The PDK used here is IHP SG13G2 with a modified .lib file: the timing, capacitance and power values were changed, while the .lef, .gds and wire RC files are unchanged. All results below are for the modified .lib, and differ from what the original PDK gives.

[src/rtl/rotary_pkg.sv]
// Shared constants and types for the rotary encoder counter: step
// directions, quadrature phase encodings {a,b} and the per-tick transition
// classifier used by the decoder.
package rotary_pkg;

    localparam logic DIR_UP   = 1'b1;
    localparam logic DIR_DOWN = 1'b0;

    // Quadrature phases as {a,b} after inversion; CW order is 00->10->11->01->00
    localparam logic [1:0] PH_00 = 2'b00;
    localparam logic [1:0] PH_10 = 2'b10;
    localparam logic [1:0] PH_11 = 2'b11;
    localparam logic [1:0] PH_01 = 2'b01;

    typedef enum logic [1:0] {
        NONE = 2'd0,
        INC  = 2'd1,
        DEC  = 2'd2,
        ERR  = 2'd3
    } trans_t;

    // Classify the move from prev to cur: any single-bit move is either the
    // next CW phase (INC) or the previous one (DEC); a two-bit move is illegal.
    function automatic trans_t classify(input logic [1:0] prev, input logic [1:0] cur);
        trans_t res;
        if (prev == cur) begin
            res = NONE;
        end else if ((prev ^ cur) == 2'b11) begin
            res = ERR;
        end else begin
            case (prev)
                PH_00:   res = (cur == PH_10) ? INC : DEC;
                PH_10:   res = (cur == PH_11) ? INC : DEC;
                PH_11:   res = (cur == PH_01) ? INC : DEC;
                PH_01:   res = (cur == PH_00) ? INC : DEC;
                default: res = NONE;
            endcase
        end
        return res;
    endfunction

endpackage

[src/rtl/rotary_debounce.sv]
// One encoder channel: inverts the negative-logic pin, synchronises it with
// two flops and accepts a new level only after it has been seen on
// DEBOUNCE_TICKS consecutive sample ticks.
module rotary_debounce #(
    parameter int DEBOUNCE_TICKS = 4
) (
    input  logic Clk,
    input  logic Reset_n,
    input  logic tick,
    input  logic pin_n,
    output logic level
);

    logic       sync_p0;
    logic       sync_p1;
    logic [3:0] stable_cnt;

    // Two-flop synchroniser on the inverted asynchronous pin
    always_ff @(posedge Clk or negedge Reset_n) begin
        if (!Reset_n) begin
            sync_p0 <= 1'b0;
            sync_p1 <= 1'b0;
        end else begin
            sync_p0 <= ~pin_n;
            sync_p1 <= sync_p0;
        end
    end

    // Tick-gated stable counter; the level moves once the difference persists
    always_ff @(posedge Clk or negedge Reset_n) begin
        if (!Reset_n) begin
            stable_cnt <= '0;
            level      <= 1'b0;
        end else if (tick) begin
            if (sync_p1 != level) begin
                if (stable_cnt == 4'(DEBOUNCE_TICKS - 1)) begin
                    level      <= sync_p1;
                    stable_cnt <= '0;
                end else begin
                    stable_cnt <= stable_cnt + 4'd1;
                end
            end else begin
                stable_cnt <= '0;
            end
        end
    end

endmodule

[src/rtl/rotary_counter_core.sv]
// Rotary encoder up/down counter in the system clock domain. A sample tick
// paces debounce and quadrature decode; completed detents step a
// saturating or wrapping count, with a synchronous clamped load on top.
// Optional build macro ROTARY_ACCEL_EN: fast same-direction detents step by
// ACCEL_STEP instead of 1.
module rotary_counter_core
    import rotary_pkg::*;
#(
    parameter int WIDTH            = 10,
    parameter int MIN_VAL          = 0,
    parameter int MAX_VAL          = 1023,
    parameter int RESET_VAL        = 0,
    parameter int WRAP             = 0,
    parameter int TICK_DIV         = 8000,
    parameter int DEBOUNCE_TICKS   = 4,
    parameter int STEPS_PER_DETENT = 4,
    parameter int ACCEL_WINDOW     = 20,
    parameter int ACCEL_STEP       = 8
) (
    input  logic             Clk,
    input  logic             Reset_n,
    input  logic             A_raw,
    input  logic             B_raw,
    input  logic             Load,
    input  logic [WIDTH-1:0] Load_value,
    output logic [WIDTH-1:0] Count,
    output logic             Step_valid,
    output logic             Step_dir,
    output logic             Quad_err,
    output logic             At_min,
    output logic             At_max
);

    localparam int TICK_W = $clog2(TICK_DIV);
    localparam int ACC_W  = $clog2(STEPS_PER_DETENT) + 2;

    localparam logic signed [ACC_W-1:0] ACC_ONE  = ACC_W'(1);
    localparam logic signed [ACC_W-1:0] ACC_LIM  = ACC_W'(STEPS_PER_DETENT);
    localparam logic signed [ACC_W-1:0] ACC_NLIM = -ACC_LIM;

    if (TICK_DIV < 2 || DEBOUNCE_TICKS < 1 || DEBOUNCE_TICKS > 15 ||
        !(STEPS_PER_DETENT == 1 || STEPS_PER_DETENT == 2 || STEPS_PER_DETENT == 4) ||
        MIN_VAL >= MAX_VAL || RESET_VAL < MIN_VAL || RESET_VAL > MAX_VAL ||
        ACCEL_WINDOW < 1 || ACCEL_STEP < 1) begin : g_bad_cfg
        $error("rotary_counter_core: illegal parameter combination");
    end

    logic [TICK_W-1:0]       tick_cnt;
    logic                    tick;
    logic                    a_deb;
    logic                    b_deb;
    logic [1:0]              cur_ph;
    logic [1:0]              prev_ph;
    trans_t                  trans;
    logic signed [ACC_W-1:0] acc_q;
    logic signed [ACC_W-1:0] acc_next;
    logic                    step_up;
    logic                    step_dn;
    logic                    err;
    int                      inc;
    logic [WIDTH-1:0]        count_next;

    // Saturating/wrapping add of inc, compared at full int width
    function automatic logic [WIDTH-1:0] count_up(input logic [WIDTH-1:0] cur, input int amt);
        int sum;
        sum = int'(cur) + amt;
        if (sum > MAX_VAL) return (WRAP != 0) ? WIDTH'(MIN_VAL) : WIDTH'(MAX_VAL);
        return WIDTH'(sum);
    endfunction

    function automatic logic [WIDTH-1:0] count_down(input logic [WIDTH-1:0] cur, input int amt);
        int dif;
        dif = int'(cur) - amt;
        if (dif < MIN_VAL) return (WRAP != 0) ? WIDTH'(MAX_VAL) : WIDTH'(MIN_VAL);
        return WIDTH'(dif);
    endfunction

    function automatic logic [WIDTH-1:0] clamp_load(input logic [WIDTH-1:0] v);
        if (int'(v) < MIN_VAL) return WIDTH'(MIN_VAL);
        if (int'(v) > MAX_VAL) return WIDTH'(MAX_VAL);
        return v;
    endfunction

    assign tick = (tick_cnt == TICK_W'(TICK_DIV - 1));

    // Free-running sample-tick divider
    always_ff @(posedge Clk or negedge Reset_n) begin
        if (!Reset_n) tick_cnt <= '0;
        else          tick_cnt <= tick ? '0 : tick_cnt + TICK_W'(1);
    end

    rotary_debounce #(.DEBOUNCE_TICKS(DEBOUNCE_TICKS)) u_deb_a (
        .Clk     (Clk),
        .Reset_n (Reset_n),
        .tick    (tick),
        .pin_n   (A_raw),
        .level   (a_deb)
    );

    rotary_debounce #(.DEBOUNCE_TICKS(DEBOUNCE_TICKS)) u_deb_b (
        .Clk     (Clk),
        .Reset_n (Reset_n),
        .tick    (tick),
        .pin_n   (B_raw),
        .level   (b_deb)
    );

    assign cur_ph = {a_deb, b_deb};
    assign trans  = classify(prev_ph, cur_ph);

    // Detent accumulation: a completed detent produces a step and clears at once
    always_comb begin
        acc_next = acc_q;
        step_up  = 1'b0;
        step_dn  = 1'b0;
        err      = 1'b0;
        if (tick) begin
            case (trans)
                INC:     acc_next = acc_q + ACC_ONE;
                DEC:     acc_next = acc_q - ACC_ONE;
                ERR: begin
                    acc_next = '0;
                    err      = 1'b1;
                end
                default: acc_next = acc_q;
            endcase
        end
        if (acc_next == ACC_LIM) begin
            step_up  = 1'b1;
            acc_next = '0;
        end else if (acc_next == ACC_NLIM) begin
            step_dn  = 1'b1;
            acc_next = '0;
        end
    end

    // Decode state advances only on the sample tick
    always_ff @(posedge Clk or negedge Reset_n) begin
        if (!Reset_n) begin
            prev_ph <= PH_00;
            acc_q   <= '0;
        end else if (tick) begin
            prev_ph <= cur_ph;
            acc_q   <= acc_next;
        end
    end

`ifdef ROTARY_ACCEL_EN
    localparam int GAP_W = $clog2(ACCEL_WINDOW + 1);

    logic [GAP_W-1:0] gap_q;
    logic             same_dir;
    logic             accel;

    assign same_dir = step_up ? (Step_dir == DIR_UP) : (Step_dir == DIR_DOWN);
    assign accel    = (int'(gap_q) < ACCEL_WINDOW) && same_dir;
    assign inc      = accel ? ACCEL_STEP : 1;

    // Ticks since the last detent, saturating so an idle encoder reads as slow
    always_ff @(posedge Clk or negedge Reset_n) begin
        if (!Reset_n)                                 gap_q <= GAP_W'(ACCEL_WINDOW);
        else if (step_up || step_dn)                  gap_q <= '0;
        else if (tick && int'(gap_q) < ACCEL_WINDOW)  gap_q <= gap_q + GAP_W'(1);
    end
`else
    assign inc = 1;
`endif

    // Next count: load wins over any step completing in the same cycle
    always_comb begin
        count_next = Count;
        if (Load)         count_next = clamp_load(Load_value);
        else if (step_up) count_next = count_up(Count, inc);
        else if (step_dn) count_next = count_down(Count, inc);
    end

    // Registered count and status outputs
    always_ff @(posedge Clk or negedge Reset_n) begin
        if (!Reset_n) begin
            Count      <= WIDTH'(RESET_VAL);
            Step_valid <= 1'b0;
            Step_dir   <= DIR_DOWN;
            Quad_err   <= 1'b0;
        end else begin
            Count      <= count_next;
            Step_valid <= !Load && (step_up || step_dn) && (count_next != Count);
            Quad_err   <= err;
            if (!Load && step_up)      Step_dir <= DIR_UP;
            else if (!Load && step_dn) Step_dir <= DIR_DOWN;
        end
    end

    assign At_min = (Count == WIDTH'(MIN_VAL));
    assign At_max = (Count == WIDTH'(MAX_VAL));

endmodule

[config.mk]
export PLATFORM = ihp-sg13g2
export DESIGN_NAME = rotary_counter_core
export DESIGN_NICKNAME = d
export VERILOG_FILES = /design/src/rtl/rotary_pkg.sv /design/src/rtl/rotary_debounce.sv /design/src/rtl/rotary_counter_core.sv
export SDC_FILE = /design/constraint.sdc
export NUM_CORES = 1
export LEC_CHECK = 0
export ABC_AREA = 1
export BUFFER_PORTS_ARGS = -buffer_cell sg13g2_buf_2
export CAP_MARGIN = 20
export CORE_ASPECT_RATIO = 1.4
export CORE_MARGIN = 30
export CORE_UTILIZATION = 36
export CTS_BUF_LIST = sg13g2_buf_4
export CTS_CLUSTER_DIAMETER = 120
export DETAILED_ROUTE_END_ITERATION = 10
export LIB_FILES = /design/modified/sg13g2_stdcell_typ_1p20V_25C.lib
export MAX_ROUTING_LAYER = Metal4
export SLEW_MARGIN = 10
export SYNTH_ARGS = -nofsm -noshare
export SYNTH_HDL_FRONTEND = slang
export SYNTH_HIERARCHICAL = 1
export SYNTH_SLANG_ARGS = --single-unit
[constraint.sdc]
create_clock -name Clk -period 4.4 [get_ports Clk]
set_input_delay 0.44 -clock Clk [delete_from_list [all_inputs] [get_ports Clk]]
set_output_delay 0.44 -clock Clk [all_outputs]
set_load 0.005 [all_outputs]
[ihp-sg13g2_excerpts/config.mk]
# From ihp-sg13g2/config.mk (excerpt)
# A value set with ?= is a default, which the design's own settings replace.
export DONT_USE_CELLS += \
sg13g2_lgcp_1 \
sg13g2_sighold \
sg13g2_slgcp_1 \
sg13g2_dfrbp_2
export IO_PLACER_V ?= Metal2
export IO_PLACER_H ?= Metal3
export CORE_MARGIN ?= 17.5
export PLACE_DENSITY ?= 0.65
export MIN_ROUTING_LAYER    ?= Metal2
export MAX_ROUTING_LAYER    ?= Metal5
[ihp-sg13g2_excerpts/tech.lef]
# From ihp-sg13g2/lef/sg13g2_tech.lef (excerpt)
LAYER Metal2
  TYPE ROUTING ;
  DIRECTION VERTICAL ;
  PITCH 0.48 ;
  WIDTH 0.20 ;
END Metal2
LAYER Metal3
  TYPE ROUTING ;
  DIRECTION HORIZONTAL ;
  PITCH 0.42 ;
  WIDTH 0.20 ;
END Metal3
LAYER Metal4
  TYPE ROUTING ;
  DIRECTION VERTICAL ;
  PITCH 0.48 ;
  WIDTH 0.20 ;
END Metal4
LAYER Metal5
  TYPE ROUTING ;
  DIRECTION HORIZONTAL ;
  PITCH 0.42 ;
  WIDTH 0.20 ;
END Metal5
# From ihp-sg13g2/lef/sg13g2_stdcell.lef (excerpt)
SITE CoreSite
  CLASS CORE ;
  SIZE 0.48 BY 3.78 ;
END CoreSite
[ihp-sg13g2_excerpts/setRC.tcl]
# From ihp-sg13g2/setRC.tcl (excerpt)
# kohm/um and pF/um, for estimates until the routed wires are extracted.
set_layer_rc -layer Metal2 -resistance 2.53519E-03 -capacitance 1.69121E-04
set_layer_rc -layer Metal3 -resistance 1.54329E-03 -capacitance 1.82832E-04
set_layer_rc -layer Metal4 -resistance 6.31424E-04 -capacitance 1.66454E-04
set_layer_rc -layer Metal5 -resistance 6.84051E-04 -capacitance 8.57431E-05
set_wire_rc -signal -resistance 2.07259E-03 -capacitance 1.73072E-04
set_wire_rc -clock -resistance 2.48603E-03 -capacitance 1.44812E-04
[ihp-sg13g2_excerpts/modified/cells.lib]
/* modified .lib (not the original values) */
/* Excerpt of the modified library that the flow read. Cells: for some kinds of gate, the type with
   the most instances after synthesis (run 1). It also covers part of the worst setup path after
   layout (run 1). Some of that path's arcs have their delay table, with only the index points near
   the path's slews and loads. The other tables are samples, cut to their first index points. Other
   cells, attributes and tables are omitted. */
/* /design/modified/sg13g2_stdcell_typ_1p20V_25C.lib (modified) */
library (sg13g2_stdcell_typ_1p20V_25C) {
  delay_model : table_lookup;
  capacitive_load_unit (1,pf);
  leakage_power_unit : "1pW";
  time_unit : "1ns";
  voltage_unit : "1V";
  input_threshold_pct_fall : 50;
  input_threshold_pct_rise : 50;
  nom_voltage : 1.2;
  output_threshold_pct_fall : 50;
  output_threshold_pct_rise : 50;
  slew_lower_threshold_pct_fall : 20;
  slew_lower_threshold_pct_rise : 20;
  slew_upper_threshold_pct_fall : 80;
  slew_upper_threshold_pct_rise : 80;
  power_lut_template (POWER_7x7ds1) {
    variable_1 : input_transition_time;
    variable_2 : total_output_net_capacitance;
  }
  lu_table_template (TIMING_DELAY_7x7ds1) {
    variable_1 : input_net_transition;
    variable_2 : total_output_net_capacitance;
  }
  power_lut_template (passive_POWER_7x1ds1) {
    variable_1 : input_transition_time;
  }
  cell (sg13g2_a21oi_1) {
    area : 9.072;
    cell_leakage_power : 171.716;
    pin (Y) {
      direction : "output";
      function : "!((A1*A2)+B1)";
      timing () {
        related_pin : "A1";
        timing_sense : negative_unate;
        timing_type : combinational;
        cell_rise (TIMING_DELAY_7x7ds1) {
          index_1 ("0.0186, 0.0966, 0.174");
          index_2 ("0.001, 0.0234");
          values ( \
            "0.0473793, 0.18049", \
            "0.0733743, 0.213274", \
            "0.087604, 0.240837" \
          );
        }
      }
    }
    pin (A1) {
      direction : "input";
      capacitance : 0.00343587;
    }
    pin (A2) {
      direction : "input";
      capacitance : 0.00347642;
    }
    pin (B1) {
      direction : "input";
      capacitance : 0.00328125;
    }
  }
  cell (sg13g2_and3_1) {
    area : 12.7008;
    cell_leakage_power : 181.861;
    pin (X) {
      direction : "output";
      function : "(A*B*C)";
      timing () {
        related_pin : "A";
        timing_sense : positive_unate;
        timing_type : combinational;
        cell_rise (TIMING_DELAY_7x7ds1) {
          index_1 ("0.0186, 0.0966");
          index_2 ("0.001, 0.0234");
          values ( \
            "0.100688, 0.185369", \
            "0.136304, 0.221556" \
          );
        }
      }
    }
    pin (A) {
      direction : "input";
      capacitance : 0.00309358;
    }
    pin (B) {
      direction : "input";
      capacitance : 0.00306758;
    }
    pin (C) {
      direction : "input";
      capacitance : 0.00307743;
    }
  }
  cell (sg13g2_buf_1) {
    area : 7.2576;
    cell_leakage_power : 146.722;
    pin (X) {
      direction : "output";
      function : "A";
      timing () {
        related_pin : "A";
        timing_sense : positive_unate;
        timing_type : combinational;
        cell_rise (TIMING_DELAY_7x7ds1) {
          index_1 ("0.0186, 0.0966");
          index_2 ("0.001, 0.0234, 0.039");
          values ( \
            "0.0581501, 0.134919, 0.185902", \
            "0.0970799, 0.174597, 0.225664" \
          );
        }
      }
    }
    pin (A) {
      direction : "input";
      capacitance : 0.00291977;
    }
  }
  cell (sg13g2_dfrbpq_1) {
    area : 48.9888;
    cell_leakage_power : 714.722;
    pin (Q) {
      direction : "output";
      function : "IQ";
      timing () {
        related_pin : "CLK";
        timing_sense : non_unate;
        timing_type : rising_edge;
        cell_rise (TIMING_DELAY_7x7ds1) {
          index_1 ("0.0186, 0.0966");
          index_2 ("0.039, 0.0648");
          values ( \
            "0.463526, 0.589298", \
            "0.530485, 0.655631" \
          );
        }
      }
    }
    pin (CLK) {
      direction : "input";
      capacitance : 0.00335131;
      internal_power () {
        rise_power (passive_POWER_7x1ds1) {
          index_1 ("0.0186, 0.0966, 0.174");
          values ( \
            "0.0121515, 0.0117266, 0.0117556" \
          );
        }
      }
    }
    pin (D) {
      direction : "input";
      capacitance : 0.00171774;
    }
    pin (RESET_B) {
      direction : "input";
      capacitance : 0.00615486;
    }
    ff (IQ,IQN) {
      clear : "RESET_B'";
      clocked_on : "CLK";
      next_state : "D";
    }
  }
  cell (sg13g2_inv_1) {
    area : 5.4432;
    cell_leakage_power : 69.9336;
    pin (Y) {
      direction : "output";
      function : "!(A)";
      timing () {
        related_pin : "A";
        timing_sense : negative_unate;
        timing_type : combinational;
        cell_fall (TIMING_DELAY_7x7ds1) {
          index_1 ("0.0186, 0.0966");
          index_2 ("0.001, 0.0234");
          values ( \
            "0.0260478, 0.0945141", \
            "0.0519863, 0.154384" \
          );
        }
      }
      internal_power () {
        related_pin : "A";
        rise_power (POWER_7x7ds1) {
          index_1 ("0.0186, 0.0966, 0.174");
          index_2 ("0.001, 0.0234, 0.039");
          values ( \
            "0.00309747, 0.00398316, 0.00397098", \
            "0.00309656, 0.00349013, 0.00364652", \
            "0.00347086, 0.00337651, 0.00347098" \
          );
        }
      }
    }
    pin (A) {
      direction : "input";
      capacitance : 0.00346961;
    }
  }
  cell (sg13g2_nand2_1) {
    area : 7.2576;
    cell_leakage_power : 71.4961;
    pin (Y) {
      direction : "output";
      function : "!(A*B)";
      timing () {
        related_pin : "B";
        timing_sense : negative_unate;
        timing_type : combinational;
        cell_fall (TIMING_DELAY_7x7ds1) {
          index_1 ("0.0186, 0.0966");
          index_2 ("0.001, 0.0234");
          values ( \
            "0.032256, 0.117921", \
            "0.0549188, 0.151855" \
          );
        }
      }
      internal_power () {
        related_pin : "B";
        rise_power (POWER_7x7ds1) {
          index_1 ("0.0186, 0.0966");
          index_2 ("0.001, 0.0234, 0.039");
          values ( \
            "0.00276214, 0.00297105, 0.0029361", \
            "0.00254612, 0.00277829, 0.00278565" \
          );
        }
      }
    }
    pin (A) {
      direction : "input";
      capacitance : 0.00343426;
    }
    pin (B) {
      direction : "input";
      capacitance : 0.00354396;
    }
  }
  cell (sg13g2_nand3_1) {
    area : 9.072;
    pin (Y) {
      direction : "output";
      function : "!(A*B*C)";
      timing () {
        related_pin : "B";
        timing_sense : negative_unate;
        timing_type : combinational;
        cell_fall (TIMING_DELAY_7x7ds1) {
          index_1 ("0.0966, 0.174, 0.3294");
          index_2 ("0.001, 0.0234, 0.039");
          values ( \
            "0.0729568, 0.20522, 0.291212", \
            "0.0887219, 0.234242, 0.321736", \
            "0.109979, 0.283845, 0.378132" \
          );
        }
      }
    }
    pin (A) {
      direction : "input";
      capacitance : 0.00342693;
    }
    pin (B) {
      direction : "input";
      capacitance : 0.00358129;
    }
    pin (C) {
      direction : "input";
      capacitance : 0.00354521;
    }
  }
  cell (sg13g2_nand4_1) {
    area : 10.8864;
    pin (Y) {
      direction : "output";
      function : "!(A*B*C*D)";
      timing () {
        related_pin : "D";
        timing_sense : negative_unate;
        timing_type : combinational;
        cell_fall (TIMING_DELAY_7x7ds1) {
          index_1 ("0.0186, 0.0966");
          index_2 ("0.001, 0.0234, 0.039");
          values ( \
            "0.0763198, 0.240019, 0.352764", \
            "0.10009, 0.266786, 0.379863" \
          );
        }
      }
    }
    pin (A) {
      direction : "input";
      capacitance : 0.00341653;
    }
    pin (B) {
      direction : "input";
      capacitance : 0.0035823;
    }
    pin (C) {
      direction : "input";
      capacitance : 0.00360459;
    }
    pin (D) {
      direction : "input";
      capacitance : 0.00356921;
    }
  }
  cell (sg13g2_nor2_1) {
    area : 7.2576;
    cell_leakage_power : 73.8019;
    pin (Y) {
      direction : "output";
      function : "!(A+B)";
    }
    pin (A) {
      direction : "input";
      capacitance : 0.00419614;
    }
    pin (B) {
      direction : "input";
      capacitance : 0.0040283;
    }
  }
  cell (sg13g2_nor2_2) {
    area : 10.8864;
    pin (Y) {
      direction : "output";
      function : "!(A+B)";
      timing () {
        related_pin : "B";
        timing_sense : negative_unate;
        timing_type : combinational;
        cell_rise (TIMING_DELAY_7x7ds1) {
          index_1 ("0.0966, 0.174, 0.3294");
          index_2 ("0.001, 0.0234");
          values ( \
            "0.0680921, 0.175879", \
            "0.0820327, 0.213329", \
            "0.101366, 0.270596" \
          );
        }
      }
    }
    pin (A) {
      direction : "input";
      capacitance : 0.00800858;
    }
    pin (B) {
      direction : "input";
      capacitance : 0.00773396;
    }
  }
  cell (sg13g2_o21ai_1) {
    area : 9.072;
    cell_leakage_power : 143.103;
    pin (Y) {
      direction : "output";
      function : "!((A1+A2)*B1)";
      timing () {
        related_pin : "A1";
        timing_sense : negative_unate;
        timing_type : combinational;
        cell_rise (TIMING_DELAY_7x7ds1) {
          index_1 ("0.0186, 0.0966");
          index_2 ("0.001, 0.0234");
          values ( \
            "0.0909044, 0.304133", \
            "0.129674, 0.348204" \
          );
        }
      }
    }
    pin (A1) {
      direction : "input";
      capacitance : 0.00401214;
    }
    pin (A2) {
      direction : "input";
      capacitance : 0.00397531;
    }
    pin (B1) {
      direction : "input";
      capacitance : 0.00381946;
    }
  }
  cell (sg13g2_or2_2) {
    area : 10.8864;
    cell_leakage_power : 166.438;
    pin (X) {
      direction : "output";
      function : "(A+B)";
      timing () {
        related_pin : "A";
        timing_sense : positive_unate;
        timing_type : combinational;
        cell_rise (TIMING_DELAY_7x7ds1) {
          index_1 ("0.0186, 0.0966");
          index_2 ("0.001, 0.0468");
          values ( \
            "0.0925426, 0.19208", \
            "0.15029, 0.250895" \
          );
        }
      }
    }
    pin (A) {
      direction : "input";
      capacitance : 0.00250521;
    }
    pin (B) {
      direction : "input";
      capacitance : 0.0023293;
    }
  }
  cell (sg13g2_xnor2_1) {
    area : 14.5152;
    cell_leakage_power : 179.186;
    pin (Y) {
      direction : "output";
      function : "!(A^B)";
      timing () {
        related_pin : "A";
        timing_sense : non_unate;
        timing_type : combinational;
        cell_rise (TIMING_DELAY_7x7ds1) {
          index_1 ("0.0186, 0.0966, 0.174");
          index_2 ("0.001, 0.0234, 0.039");
          values ( \
            "0.0745227, 0.255389, 0.378595", \
            "0.112255, 0.299459, 0.423164", \
            "0.135695, 0.337523, 0.462297" \
          );
        }
      }
    }
    pin (A) {
      direction : "input";
      capacitance : 0.00685858;
    }
    pin (B) {
      direction : "input";
      capacitance : 0.00620774;
    }
  }
}
The following results are with the modified .lib, not the original.
## After elaboration in Yosys (flattened, before gate mapping)

Index checks and enable logic that the tools add are counted.

| cells by class | value |
|---|---|
| $add $sub $neg | 7 |
| div/mod/pow operators | 0 |
| shifts and indexed selects | 0 |
| $mul | 0 |
| eq/ne operators | 20 |
| $lt $le $gt $ge | 2 |
| bitwise logic cells | 3 |
| reductions and logical operators | 12 |
| muxes and demuxes | 37 |

Operators with widths:

| cell | count |
|---|---|
| two-way mux 10 bit | 7 |
| two-way mux 4 bit | 7 |
| == test 2 bit (second input constant) | 7 |
| two-way mux 1 bit | 14 |
| adder 13 x 1 -> 13 bit (second input constant) | 1 |
| == test 13 bit (second input constant) | 1 |
| two-way mux 13 bit | 1 |
| two-way mux 2 bit | 6 |
| one-hot mux 4 bit (3 select lines) | 1 |
| adder 10 x 1 -> 11 bit (second input constant) | 1 |
| greater-than comparator 11 x 10 -> 1 bit (second input constant) | 1 |
| < comparator 11 x 1 -> 1 bit (second input constant) | 1 |
| subtractor 10 x 1 -> 11 bit (second input constant) | 1 |
| == test 10 bit (second input constant) | 1 |
| zero test 10 bit | 1 |
| != test 10 bit | 1 |
| adder 4 x 1 -> 4 bit (second input constant) | 2 |
| == test 4 x 2 -> 1 bit (second input constant) | 2 |
| one-hot mux 2 bit (4 select lines) | 1 |
| == test 2 x 1 -> 1 bit (second input constant) | 3 |
| AND reduction 3 bit | 2 |
| adder 4 x 2 -> 4 bit (second input constant) | 1 |
| == test 4 x 3 -> 1 bit (second input constant) | 1 |
| == test 4 bit (second input constant) | 1 |
| other kinds (10) | 16 |

| word-level totals | value |
|---|---|
| memory bits (writable) | 0 |
| memory bits (read-only) | 0 |
| register bits after elaboration | 46 |
| bits of input ports | 15 |
| logic and storage cells | 96 |
| memories kept | 0 |
| bits in latches | 0 |
| output and inout port bits | 15 |

## Depth between registers and ports, before layout

Gate-level depths: netlist (run 1).

| depth | value |
|---|---|
| depth after elaboration | 20 |
| depth in mapped cells | 25 |
| gate-level depth less buffers | 25 |

## Hierarchy

Netlist (run 1), hierarchy kept.

Modules (own cells, without submodules):

| module | instances | area an instance (µm²) | seq. area each (µm²) | cells an instance |
|---|---|---|---|---|
| rotary_counter_core | 1 | 4207.6 | 1567.6 | 362 |
| rotary_debounce | 2 | 615.1 | 342.9 | 38 |

## Worst setup path before layout (run 1)

OpenSTA, ideal clock, no wires.

| timing | value |
|---|---|
| path type | reg-to-reg |
| from | reg tick_cnt[0] |
| to | reg Step_valid |
| path buffers | 0 |
| setup time | 0.205 ns |
| slack | 2.069 ns |
| data required time | 4.195 ns |
| arrival time | 2.126 ns |
| period minus slack after synthesis | 2.331 ns |
| stages on the path, launching flop included | 20 |
| path through | dfrbpq_1 nand3_1 inv_2 nand4_1 inv_4 nand3_1 inv_2 nand3_1 nand2_1 nand4_1 nor2b_2 nand3_1 nand2_1 nand3_1 nand2_1 nand2_2 nor2_2 nand3_1 nand2_1 inv_1 |

| on the way | value |
|---|---|
| word-level cells in the longest chain between the ends | 10 |
| elaborated cells on any way between the ends | 14 |
| classes of those cells | 4 x eq/ne; 7 x mux; 3 x reduce/logical |

Ends and longest elaborated chain:

| what | RTL line | RTL |
|---|---|---|
| start, declared | rotary_counter_core.sv:48 | `logic [TICK_W-1:0] tick_cnt;` |
| start signal, assigned | rotary_counter_core.sv:89 | `else tick_cnt <= tick ? '0 : tick_cnt + TICK_W'(1);` |
| == test 13 bit * | rotary_counter_core.sv:84 | `assign tick = (tick_cnt == TICK_W'(TICK_DIV - 1));` |
| two-way mux 4 bit * | rotary_counter_core.sv:117 | `if (tick) begin` |
| == test 4 x 3 -> 1 bit | rotary_counter_core.sv:131 | `end else if (acc_next == ACC_NLIM) begin` |
| two-way mux 1 bit | rotary_counter_core.sv:131 |  |
| two-way mux 1 bit | rotary_counter_core.sv:128 | `if (acc_next == ACC_LIM) begin` |
| two-way mux 10 bit | rotary_counter_core.sv:174 | `else if (step_dn) count_next = count_down(Count, inc);` |
| two-way mux 10 bit | rotary_counter_core.sv:173 | `else if (step_up) count_next = count_up(Count, inc);` |
| two-way mux 10 bit | rotary_counter_core.sv:172 | `if (Load) count_next = clamp_load(Load_value);` |
| != test 10 bit | rotary_counter_core.sv:186 | `Step_valid <= !Load && (step_up \|\| step_dn) && (count_next != Count);` |
| logical AND 1 bit * | rotary_counter_core.sv:186 |  |
| end signal, assigned | rotary_counter_core.sv:186 |  |
| end, declared | rotary_counter_core.sv:27 | `output logic Step_valid,` |

Every way passes the cells marked *; elsewhere a longest branch is shown, timed or not.
A chain may end at the register's enable or synchronous reset.

## Worst setup path in the final report (run 1)

| timing | value |
|---|---|
| from | reg Count[1] |
| to | reg Step_valid |

| on the way | value |
|---|---|
| word-level cells in the longest chain between the ends | 12 |
| elaborated cells on any way between the ends | 18 |
| classes of those cells | 2 x add/sub; 2 x order compare; 1 x eq/ne; 12 x mux; 1 x reduce/logical |

Ends and longest elaborated chain:

| what | RTL line | RTL |
|---|---|---|
| start, declared | rotary_counter_core.sv:26 | `output logic [WIDTH-1:0] Count,` |
| start signal, assigned | rotary_counter_core.sv:180 | `Count <= WIDTH'(RESET_VAL);` |
| start signal, assigned | rotary_counter_core.sv:185 | `Count <= count_next;` |
| subtractor 10 x 1 -> 11 bit | rotary_counter_core.sv:73 | `dif = int'(cur) - amt;` |
| < comparator 11 x 1 -> 1 bit | rotary_counter_core.sv:74 | `if (dif < MIN_VAL) return (WRAP != 0) ? WIDTH'(MAX_VAL) : WIDTH'(MIN_VAL);` |
| two-way mux 1 bit | rotary_counter_core.sv:74 |  |
| two-way mux 1 bit | rotary_counter_core.sv:174 |  |
| two-way mux 1 bit | rotary_counter_core.sv:173 |  |
| two-way mux 1 bit | rotary_counter_core.sv:172 |  |
| two-way mux 10 bit | rotary_counter_core.sv:75 | `return WIDTH'(dif);` |
| two-way mux 10 bit | rotary_counter_core.sv:174 |  |
| two-way mux 10 bit | rotary_counter_core.sv:173 |  |
| two-way mux 10 bit | rotary_counter_core.sv:172 |  |
| != test 10 bit * | rotary_counter_core.sv:186 |  |
| logical AND 1 bit * | rotary_counter_core.sv:186 |  |

Every way passes the cells marked *; elsewhere a longest branch is shown, timed or not. The select of a mux whose other input is x is not followed.

## Use of the excerpt's cells after synthesis (run 1)

Instances and area:

| cell | count | total area (µm²) |
|---|---|---|
| nand2_1 | 131 | 950.7 |
| inv_1 | 73 | 397.4 |
| nand3_1 | 53 | 480.8 |
| dfrbpq_1 | 46 | 2253.5 |
| a21oi_1 | 18 | 163.3 |
| nand4_1 | 12 | 130.6 |
| o21ai_1 | 9 | 81.6 |
| nor2_1 | 9 | 65.3 |
| nor2_2 | 8 | 87.1 |
| xnor2_1 | 7 | 101.6 |
| and3_1 | 4 | 50.8 |
| buf_1 | 3 | 21.8 |
| or2_2 | 2 | 21.8 |
| other types (15) | 63 | 631.4 |
| total | 438 | 5437.7 |

## Worst setup path after layout (run 1), arc by arc

Extracted parasitics: loads include the wires, and delays are computed at the effective capacitance, not at the whole load.

| launch | value |
|---|---|
| path type | reg-to-reg |
| launch clock arrival | 0.2934 ns |

Arcs:

| cell | timing arc | edges | wire delay to the input (ns) | input transition (ns) | fanout | output load (pF) | arc delay (ns) |
|---|---|---|---|---|---|---|---|
| dfrbpq_1 | CLK->Q | rise->rise | 0.0000 | 0.0589 | 7 | 0.0400 | 0.5026 |
| nand3_1 | B->Y | rise->fall | 0.0001 | 0.2923 | 3 | 0.0124 | 0.1901 |
| nand2b_1 | A_N->Y | fall->fall | 0.0001 | 0.1500 | 3 | 0.0164 | 0.1613 |
| nor2_2 | B->Y | fall->rise | 0.0001 | 0.1212 | 3 | 0.0194 | 0.1672 |
| nand3_1 | A->Y | rise->fall | 0.0003 | 0.1451 | 3 | 0.0190 | 0.1912 |
| nor2_2 | B->Y | fall->rise | 0.0002 | 0.1892 | 5 | 0.0227 | 0.2149 |
| nand3_1 | A->Y | rise->fall | 0.0001 | 0.1803 | 7 | 0.0358 | 0.3040 |
| nand2_1 | A->Y | fall->rise | 0.0007 | 0.2995 | 1 | 0.0044 | 0.0792 |
| nand4_1 | D->Y | rise->fall | 0.0000 | 0.0676 | 1 | 0.0058 | 0.1265 |
| nand2_1 | B->Y | fall->rise | 0.0001 | 0.1202 | 1 | 0.0059 | 0.0695 |
| nand2b_1 | A_N->Y | rise->rise | 0.0001 | 0.0503 | 2 | 0.0101 | 0.0848 |
| nand3_1 | A->Y | rise->fall | 0.0001 | 0.0559 | 1 | 0.0042 | 0.0704 |
| nand2_1 | B->Y | fall->rise | 0.0000 | 0.0759 | 1 | 0.0047 | 0.0533 |
| nand2_1 | B->Y | rise->fall | 0.0000 | 0.0391 | 1 | 0.0056 | 0.0564 |
| inv_1 | A->Y | fall->rise | 0.0000 | 0.0430 | 1 | 0.0183 | 0.1069 |
| nand3_1 | B->Y | rise->fall | 0.0007 | 0.1100 | 1 | 0.0051 | 0.1004 |
| inv_1 | A->Y | fall->rise | 0.0000 | 0.0730 | 1 | 0.0038 | 0.0578 |
| nand3_1 | A->Y | rise->fall | 0.0000 | 0.0443 | 1 | 0.0043 | 0.0670 |
| nand2_1 | A->Y | fall->rise | 0.0000 | 0.0572 | 1 | 0.0046 | 0.0414 |
| inv_1 | A->Y | rise->fall | 0.0000 | 0.0326 | 1 | 0.0035 | 0.0390 |

| end of the path | value |
|---|---|
| arrival time | 2.9804 ns |
| data required time | 4.5140 ns |
| slack | 1.5336 ns |

The following results are with the modified .lib, not the original.
==> reports/metrics.cfg, run 1 <==
[layout]
layout-drive-gt1-share_pct = 15.23
final_cell_mix = 131 x nand2_1, 75 x inv_1, 53 x nand3_1
fin_cells = 486
nets = 501
antenna-diode-count = 0
finalInstanceArea_sq_um = 5900
area.growth.synth_to_final_pct = 8.509
final_common_cell = nand2_1

[global_routing]
grt-ovfl-total = 0
grt_max_degree = 9
grt_first_pass_wirelength_mm = 15.98
first_global_vias = 2686
antenna_found_initial = 0
track_usage_pct = 5.722

[placement]
port_buffers = 29
place_congestion = 0.6321
dpl_worst_slack_ns = 1.559
dp_hpwl_mm = 8.074
dpl_cell_area_sq_um = 5759
placedCellCount = 475

[synthesis]
syn_area_per_cell_sq_um = 12.41
synth_seq_cells = 46
syn_inst = 438
synth-compound-area-share_pct = 5.438
synth_comb_area_leader = simple AND/OR/NAND/NOR gates
synthMuxAreaShare_pct = 0
ys.flop_type = dfrbpq_1
synthDistinctLibCells = 28
synth_seq_area_share_pct = 41.44
yosys_warnings = 5
netlist_area_sq_um = 5438
yosys.area_share.xor_xnor_pct = 2.402
yosys.area_share.simple_pct = 41.48
synthesis.nets = 453

[die]
start_util_pct = 36.68
tap-cell-count = 0
io_pins = 30
core_sq_um = 14820
chipHeight_um = 205.4
std_cell_rows = 38
die_w_um = 163.9
dieArea_sq_um = 33660

[min_path]
min_path_cells = 2
hold_class = in2reg

[flow_run]
cap_violations = 0

[timing]
grt_setup_unrepaired = false
final_max_slew_viol_count = 0
worst_slack_ns = 1.534
fin_crit_ns = 2.866
finalSetupViolCount = 0
finalSetupTns_ns = 0
relSlewSlack_pct = 86.72
fin_skew_ns = 0.007033
fin_crit_sh_pct = 65.14
fmax_ghz = 0.3489
drv_fanout = 0
worstMarginPinSlew_ns = 0.3329
finalHoldViolCount = 0

[clocking]
cts-htree-levels = 3
cts_resized = 0
numCtsBuffers = 9
cts-root-buf = buf_4
worst_skew_pair.late_latency_ns = 0.30
cts_buffer_depth = 2
cts_sinks = 46
cts_tree = built
cts.clk_slew.worst_paths_ns = 0.06
postCtsSetupRepairBufs = 0
hold_buffers = 0

[detailed_routing]
dr.pass1.iters = 4
vias = 2770
wl_mm = 9.934
wl_metal4_um = 410
via_per_inst = 5.700
drc = 0
dr_wl_metal3_mm = 3.859
wl_metal2_mm = 5.665
drt_iter0_drc = 154
wire_per_inst_um = 20.44
ant_nets = 0

[critical_path]
cp_max_fo = 7
path_cells = nand3_1 -> nand2b_1 -> nor2_2 -> nand3_1 -> nor2_2 -> nand3_1 -> nand2_1 -> nand4_1 -> nand2_1 -> nand2b_1 -> nand3_1 -> nand2_1 -> nand2_1 -> inv_1 -> nand3_1 -> inv_1 -> nand3_1 -> nand2_1 -> inv_1
worstRegToRegCells = 19
cpPeakStageDelay_ns = 0.50
crit_arrival_ns = 2.98
cp_slowest_cell = dfrbpq_1
criticalPathCategory = reg2reg
cp.depth = 19
crit_family = simple AND/OR/NAND/NOR gates
cp-start-kind = flip-flop
cp_data_required_time_ns = 4.51
endpoint_kind = flip-flop
crit_buf_inv = 3
path_common_cell = nand3_1

[outcome]
status = completed

[pwr]
power-per-cell-area_nw_per_um2 = 163.9
irDropWorstVdd_mv = 1.992
cellLeakagePower_uw = 0.5157

-- logic make-up after synthesis --
kind of cell,Yosys count
AO/OA/AOI/OAI,31
flip-flops,46
buffers and inverters,86
XOR/XNOR,9
AND/OR/NAND/NOR,266
-- layer usage --
metal | GRT usage, % | share of wire, % | vias up
Metal1 | - | - | 1497
Metal2 | 11.12 | 57 | 1199
Metal3 | 5.980 | 39 | 74
Metal4 | 0 | 4.1 | 0
Metal5 | - | 0 | -
-- metrics by stage --
stage / total power (uW) / hold slack, ns / util [%]
final: 967.1 / 0.2866 / 39.80
after global routing: 997.8 / 0.2503 / 39.80
after CTS: 974.1 / 0.2712 / 39.80
after detailed placement: 729.5 / 0.3323 / 38.85
after global placement: 728.4 / 0.3340 / 38.85
after floorplan: 691.7 / 0.3299 / -
-- where the power goes --
part	switching (uW)	internal, uW
Sequential	10.4	621
Combinational	44.9	43.1
Clock	107	140
Total	162	804
-- Yosys cell counts, types with 2 or more instances --
cell	n	area, sq um
buf_1	3	21.77
a21o_1	2	25.40
or2_2	2	21.77
o21ai_1	9	81.65
xor2_1	2	29.03
and3_1	4	50.80
inv_4	3	32.66
nand3_1	53	480.8
nor2_1	9	65.32
nand2_2	13	141.5
a21oi_1	18	163.3
nand2b_1	27	244.9
nand2_1	131	950.7
nand4_1	12	130.6
xnor2_1	7	101.6
inv_2	7	50.80
nor2_2	8	87.09
dfrbpq_1	46	2253
inv_1	73	397.4
-- area by class of cell --
type,instances,area [sq um]
Clock buffer,9,130.6
Clock inverter,2,10.89
Fill cell,971,8923
Inverter,83,480.8
Multi-Input combinational cell,306,2682
Sequential cell,46,2253
Timing Repair Buffer,40,342.9
-- final timing paths --
path	from	to	slack, ns
max in group asynchronous	Reset_n	u_deb_b/stable_cnt[3]$_DFFE_PN0P_	3.13
hold reg to reg	u_deb_b/sync_p0$_DFF_PN0_	u_deb_b/sync_p1$_DFF_PN0_	0.36
setup reg to reg	Count[1]$_DFF_PN0_	Step_valid$_DFF_PN0_	1.53
hold / removal	B_raw	u_deb_b/sync_p0$_DFF_PN0_	0.29
setup / recovery	Count[1]$_DFF_PN0_	Step_valid$_DFF_PN0_	1.53
min in group asynchronous	Reset_n	Count[7]$_DFF_PN0_	0.48
-- state kept, by name, summed over array words and instances (netlist names), 2 cells and up --
register,count
u_deb_a/stable_cnt,4
u_deb_b/stable_cnt,4
acc_q,4
prev_ph,2
tick_cnt,13
Count,10
-- worst reg2reg max path, stage by stage, from the launching register on --
cell      delay, ns
dfrbpq_1       0.50
nand3_1        0.19
nand2b_1       0.16
nor2_2         0.17
nand3_1        0.19
nor2_2         0.22
nand3_1        0.30
nand2_1        0.08
nand4_1        0.13
nand2_1        0.07
nand2b_1       0.08
nand3_1        0.07
nand2_1        0.05
nand2_1        0.06
inv_1          0.11
nand3_1        0.10
inv_1          0.06
nand3_1        0.07
nand2_1        0.04
inv_1          0.04
No activity file was read; power rests on OpenSTA's default activity.
==> run 2, diff against run 1 <==
==> constraint.sdc (replaced) <==
create_clock -name Clk -period 2.8 [get_ports Clk]
set_input_delay 0.28 -clock Clk [delete_from_list [all_inputs] [get_ports Clk]]
set_output_delay 0.28 -clock Clk [all_outputs]
set_load 0.005 [all_outputs]
The following results are with the modified .lib, not the original.
==> run 2 against run 1 <==
Routed wire length rose by 0.10%. First-iteration DRC count fell by 24%. Register-to-register slack got worse by 1.3 ns. Clock skew fell by 0.0020 ns. Hold slack got worse by 0.15 ns. Sequential power rose by 57%. Largest power group unchanged. Core utilization rose by 1.1 points. Setup slack got worse by 1.3 ns.
==> reports/metrics.cfg, run 2 (synthesis gave the netlist of run 1 again) <==
[timing]
drv_fanout = 0
fin_crit_ns = 2.598
finalSetupTns_ns = 0
relSlewSlack_pct = 87.31
fin_crit_sh_pct = 92.78
whs_ns = 0.1358
fmax_ghz = 0.3850
finalSetupViolCount = 0
final_max_slew_viol_count = 0
finalHoldViolCount = 0
fin_skew_ns = 0.005025
worstMarginPinSlew_ns = 0.3182

[layout]
layout-drive-gt1-share_pct = 16.90
nets = 518
final_cell_mix = 131 x nand2_1, 75 x inv_1, 53 x nand3_1
register_area_sq_um = 2261
largest_register_ffs = 13
final_common_cell = nand2_1
fillers = 993
top_register = tick_cnt
largestRegisters = tick_cnt (13), Count (10)
multiInputGateArea_sq_um = 2691
antenna-diode-count = 0
area.growth.synth_to_final_pct = 11.44

[detailed_routing]
ant_nets = 0
drt_iter0_drc = 117
dr.pass1.iters = 5
drc = 0
via_per_inst = 5.700
wl_mm = 9.944
vias = 2867
wire_per_inst_um = 19.77

[critical_path]
crit_arrival_ns = 2.69
endpoint_kind = flip-flop
cp_data_required_time_ns = 2.89
criticalPathCategory = reg2reg
cp_max_fo = 7
worstRegToRegCells = 20
rr_endpoint = Step_valid$_DFF_PN0_
timing.rr.start = tick_cnt[0]$_DFF_PN0_
reg2reg_slack_ns = 0.20
cp-start-kind = flip-flop

[die]
die_w_um = 163.9
core_sq_um = 14820
start_util_pct = 36.68
dieArea_sq_um = 33660
tap-cell-count = 0
io_pins = 30
std_cell_rows = 38
chipHeight_um = 205.4

[flow_run]
cap_violations = 0

[global_routing]
grt_max_degree = 9
track_usage_pct = 5.714
grt_first_pass_wirelength_mm = 16.14
first_global_vias = 2736
antenna_found_initial = 0
grt-ovfl-total = 0

[pwr]
p_total_uw = 1517
irDropWorstVdd_mv = 7.939
power-per-cell-area_nw_per_um2 = 250.3
cellLeakagePower_uw = 0.5053

[clocking]
numCtsBuffers = 9
hold_buffers = 0
cts_buffer_depth = 2
cts.clk_slew.worst_paths_ns = 0.06
worst_skew_pair.late_latency_ns = 0.28
cts_tree = built
cts-htree-levels = 3
cts-root-buf = buf_4
cts_sinks = 46

[placement]
dp_hpwl_mm = 8.037
place_congestion = 0.6331
port_buffers = 29

[min_path]
hp-start = B_raw
min_to = u_deb_b/sync_p0$_DFF_PN0_
min_path_cells = 2
hold_class = in2reg

[outcome]
status = completed

run 2: report_power, final:
| part | switching, uW | internal [uW] |
|---|---|---|
| registers | 12.5 | 977 |
| logic | 74.0 | 72.0 |
| clock network | 160 | 221 |
run 2: what timing repair did:
item / in CTS / in global routing
gates resized for setup: 0 / 7
setup buffers: 0 / 7
endpoints found under the setup margin: 0 / 2
run 2: worst max-delay path by stage:
stage,from,to,slack [ns],cells after the start
floorplan,tick_cnt[0]$_DFF_PN0_,Step_valid$_DFF_PN0_,0.47,19
global placement,tick_cnt[0]$_DFF_PN0_,Step_valid$_DFF_PN0_,0.1,19
detailed placement,tick_cnt[0]$_DFF_PN0_,Step_valid$_DFF_PN0_,0.09,19
CTS,tick_cnt[0]$_DFF_PN0_,Step_valid$_DFF_PN0_,0.06,19
global route,tick_cnt[0]$_DFF_PN0_,Step_valid$_DFF_PN0_,-0.04,20
finish,tick_cnt[0]$_DFF_PN0_,Step_valid$_DFF_PN0_,0.20,20
run 2: worst max-delay path: stages (launching register included):
cell and delay [ns]:
dfrbpq_2 0.38, nand3_1 0.15, inv_2 0.10, nand4_1 0.12, buf_4 0.14, inv_4 0.06, nand3_1 0.09, inv_2 0.10
nand3_1 0.14, a21oi_2 0.18, nand2_2 0.14, nor2_2 0.17, a22oi_1 0.12, nand2_1 0.08, nand2_1 0.05, nand2_1 0.06
nand3_1 0.08, inv_1 0.09, nand3_1 0.08, nand2_1 0.04, inv_1 0.04
run 2: area by class of cell:
type	instances	area share, %
clock buffer	9	2.156
clock inverter	2	0.1796
inverter	83	7.934
multi-input combinational	306	44.40
sequential	46	37.31
timing repair buffer	57	8.024
run 2: metrics by stage:
stage	utilization, %	area, sq um	setup slack, ns	instances
CTS	40.32	5977	0.06028	496
global placement	39.36	5835	0.09723	485
floorplan	-	5438	0.4688	438
finish	40.88	6060	0.2023	503
detailed placement	39.36	5835	0.09293	485
global route	40.88	6060	-0.03675	503
run 2: layer usage:
| layer | share of wire (%) | track usage (%) | wire length [um] | up-vias |
|---|---|---|---|---|
| Metal5 | 0 | - | 0 | - |
| Metal4 | 4.5 | 0.07988 | 452 | 0 |
| Metal3 | 41 | 6.191 | 4059 | 74 |
| Metal2 | 55 | 10.74 | 5431 | 1262 |
| Metal1 | - | - | - | 1531 |
==> run 3, diff against run 2 <==
--- a/config.mk
+++ b/config.mk
@@ -16,6 +16,9 @@
 export DETAILED_ROUTE_END_ITERATION = 10
 export LIB_FILES = /design/modified/sg13g2_stdcell_typ_1p20V_25C.lib
 export MAX_ROUTING_LAYER = Metal4
+export RECOVER_POWER = 50
+export REMOVE_ABC_BUFFERS = 1
+export SKIP_CTS_REPAIR_TIMING = 1
 export SLEW_MARGIN = 10
 export SYNTH_ARGS = -nofsm -noshare
 export SYNTH_HDL_FRONTEND = slang
The following results are with the modified .lib, not the original.
==> run 3 against run 2 <==
Final cell count shrank 0.60%. Combinational power about the same. Die area unchanged. Largest power group unchanged.
==> reports/metrics.cfg, run 3 (synthesis gave the netlist of run 1 again) <==
[timing]
fin_crit_ns = 2.541
fmax_ghz = 0.3935
finalHoldViolCount = 0
fin_crit_sh_pct = 90.75
worst_slack_ns = 0.2589
finalSetupViolCount = 0
whs_ns = 0.1101
final_max_slew_viol_count = 0
finalSetupTns_ns = 0
worstMarginPinSlew_ns = 0.3576
drv_fanout = 0
fin_skew_ns = 0.008346
grt_setup_unrepaired = false
relSlewSlack_pct = 85.74

[die]
chipHeight_um = 205.4
tap-cell-count = 0
core_sq_um = 14820
io_pins = 30
dieArea_sq_um = 33660
std_cell_rows = 38
start_util_pct = 36.68
die_w_um = 163.9

[layout]
finalInstanceArea_sq_um = 6024
layout-drive-gt1-share_pct = 15.40
final_cell_mix = 131 x nand2_1, 75 x inv_1, 53 x nand3_1
largestRegisters = tick_cnt (13), Count (10)
final_common_cell = nand2_1
nets = 515
largest_register_ffs = 13
antenna-diode-count = 0
fillers = 983
multiInputGateArea_sq_um = 2682
register_area_sq_um = 2261
top_register = tick_cnt
area.growth.synth_to_final_pct = 10.78

[critical_path]
cp_max_fo = 7
cp-start-kind = flip-flop
timing.rr.start = tick_cnt[0]$_DFF_PN0_
path_cells = nand3_1 -> inv_2 -> nand4_1 -> buf_4 -> inv_4 -> nand3_1 -> inv_2 -> nand3_1 -> nand2_1 -> nand2_2 -> nor2_2 -> nand2b_1 -> a21oi_1 -> nand2_1 -> nand2_1 -> nand2_1 -> nand2_1 -> nand2_2 -> nor2_2 -> nand3_1 -> nand2_1 -> inv_1
cp_data_required_time_ns = 2.93
cpPeakStageDelay_ns = 0.38
criticalPathCategory = reg2reg
path_common_cell = nand2_1
crit_family = simple AND/OR/NAND/NOR gates
cp_slowest_cell = dfrbpq_2
rr_endpoint = Step_valid$_DFF_PN0_
worstRegToRegCells = 22
reg2reg_slack_ns = 0.26
crit_arrival_ns = 2.67
crit_buf_inv = 5
endpoint_kind = flip-flop

[detailed_routing]
dr.pass1.iters = 5
wire_per_inst_um = 20.10
ant_nets = 0
vias = 2833
drc = 0
via_per_inst = 5.666
wl_mm = 10.05
drt_iter0_drc = 137

[clocking]
cts.clk_slew.worst_paths_ns = 0.06
cts_buffer_depth = 2
cts-root-buf = buf_4
numCtsBuffers = 9
cts_tree = built
cts-htree-levels = 3
worst_skew_pair.late_latency_ns = 0.31
cts_sinks = 46

[global_routing]
grt-ovfl-total = 0
track_usage_pct = 5.893
grt_first_pass_wirelength_mm = 16.25
antenna_found_initial = 0
grt_max_degree = 9
first_global_vias = 2692

[flow_run]
cap_violations = 0

[pwr]
pwr-share-clk_pct = 25.4
sw_frac_of_total_pct = 16.68
cellLeakagePower_uw = 0.5082
p_comb_share_pct = 9.5
power-per-cell-area_nw_per_um2 = 252.6
irDropWorstVdd_mv = 3.846
power_frac_seq_pct = 65.0
p_int_uw = 1267
switchingPower_uw = 253.9

[min_path]
min_to = u_deb_b/sync_p0$_DFF_PN0_
hold_class = in2reg
min_path_cells = 2
hp-start = B_raw

[placement]
dpl_cell_area_sq_um = 5817
place_congestion = 0.6377
port_buffers = 29
dpl_worst_slack_ns = 0.1032
dp_hpwl_mm = 8.148

[outcome]
status = completed

run 3: changes by cell type in the layout (fill, tap and decap cells not counted), sizes merged:
cell and change:
buf -3
run 3: cell type report:
type,instances,share of cell area [%]
clock buffer,9,2.169
clock inverter,2,0.1807
inverter,83,7.982
multi-input combinational,306,44.52
sequential,46,37.53
timing repair buffer,54,7.620
run 3: worst max path at each step:
stage               depth (start not counted)             startpoint                   end
floorplan                                  19  tick_cnt[0]$_DFF_PN0_  Step_valid$_DFF_PN0_
global placement                           19  tick_cnt[0]$_DFF_PN0_  Step_valid$_DFF_PN0_
detailed placement                         19  tick_cnt[0]$_DFF_PN0_  Step_valid$_DFF_PN0_
CTS                                        19  tick_cnt[0]$_DFF_PN0_  Step_valid$_DFF_PN0_
global route                               23  tick_cnt[0]$_DFF_PN0_  Step_valid$_DFF_PN0_
finish                                     22  tick_cnt[0]$_DFF_PN0_  Step_valid$_DFF_PN0_
run 3: through the flow:
stage / cells / total power, uW / utilization [%]
final: 500 / 1522 / 40.64
after detailed placement: 483 / 1150 / 39.24
after CTS: 494 / 1536 / 40.20
after global routing: 500 / 1573 / 40.64
after global placement: 483 / 1149 / 39.24
after floorplan: 435 / 1084 / -
run 3: per-layer routing:
| metal | track usage (%) | share of wire, % | wire length [um] | vias up |
|---|---|---|---|---|
| Metal1 | - | - | - | 1527 |
| Metal2 | 11.65 | 58 | 5782 | 1227 |
| Metal3 | 5.980 | 39 | 3895 | 79 |
| Metal4 | 0.02663 | 3.7 | 371 | 0 |
| Metal5 | - | 0 | 0 | - |
run 3: power groups by stage:
stage / sequential (uW) / combinational (uW) / clock, uW
final: 989 / 145 / 387
after global routing: 989 / 161 / 423
after CTS: 987 / 147 / 401
after detailed placement: 1000 / 147 / 0
after global placement: 1000 / 145 / 0
after floorplan: 1000 / 80.4 / 0
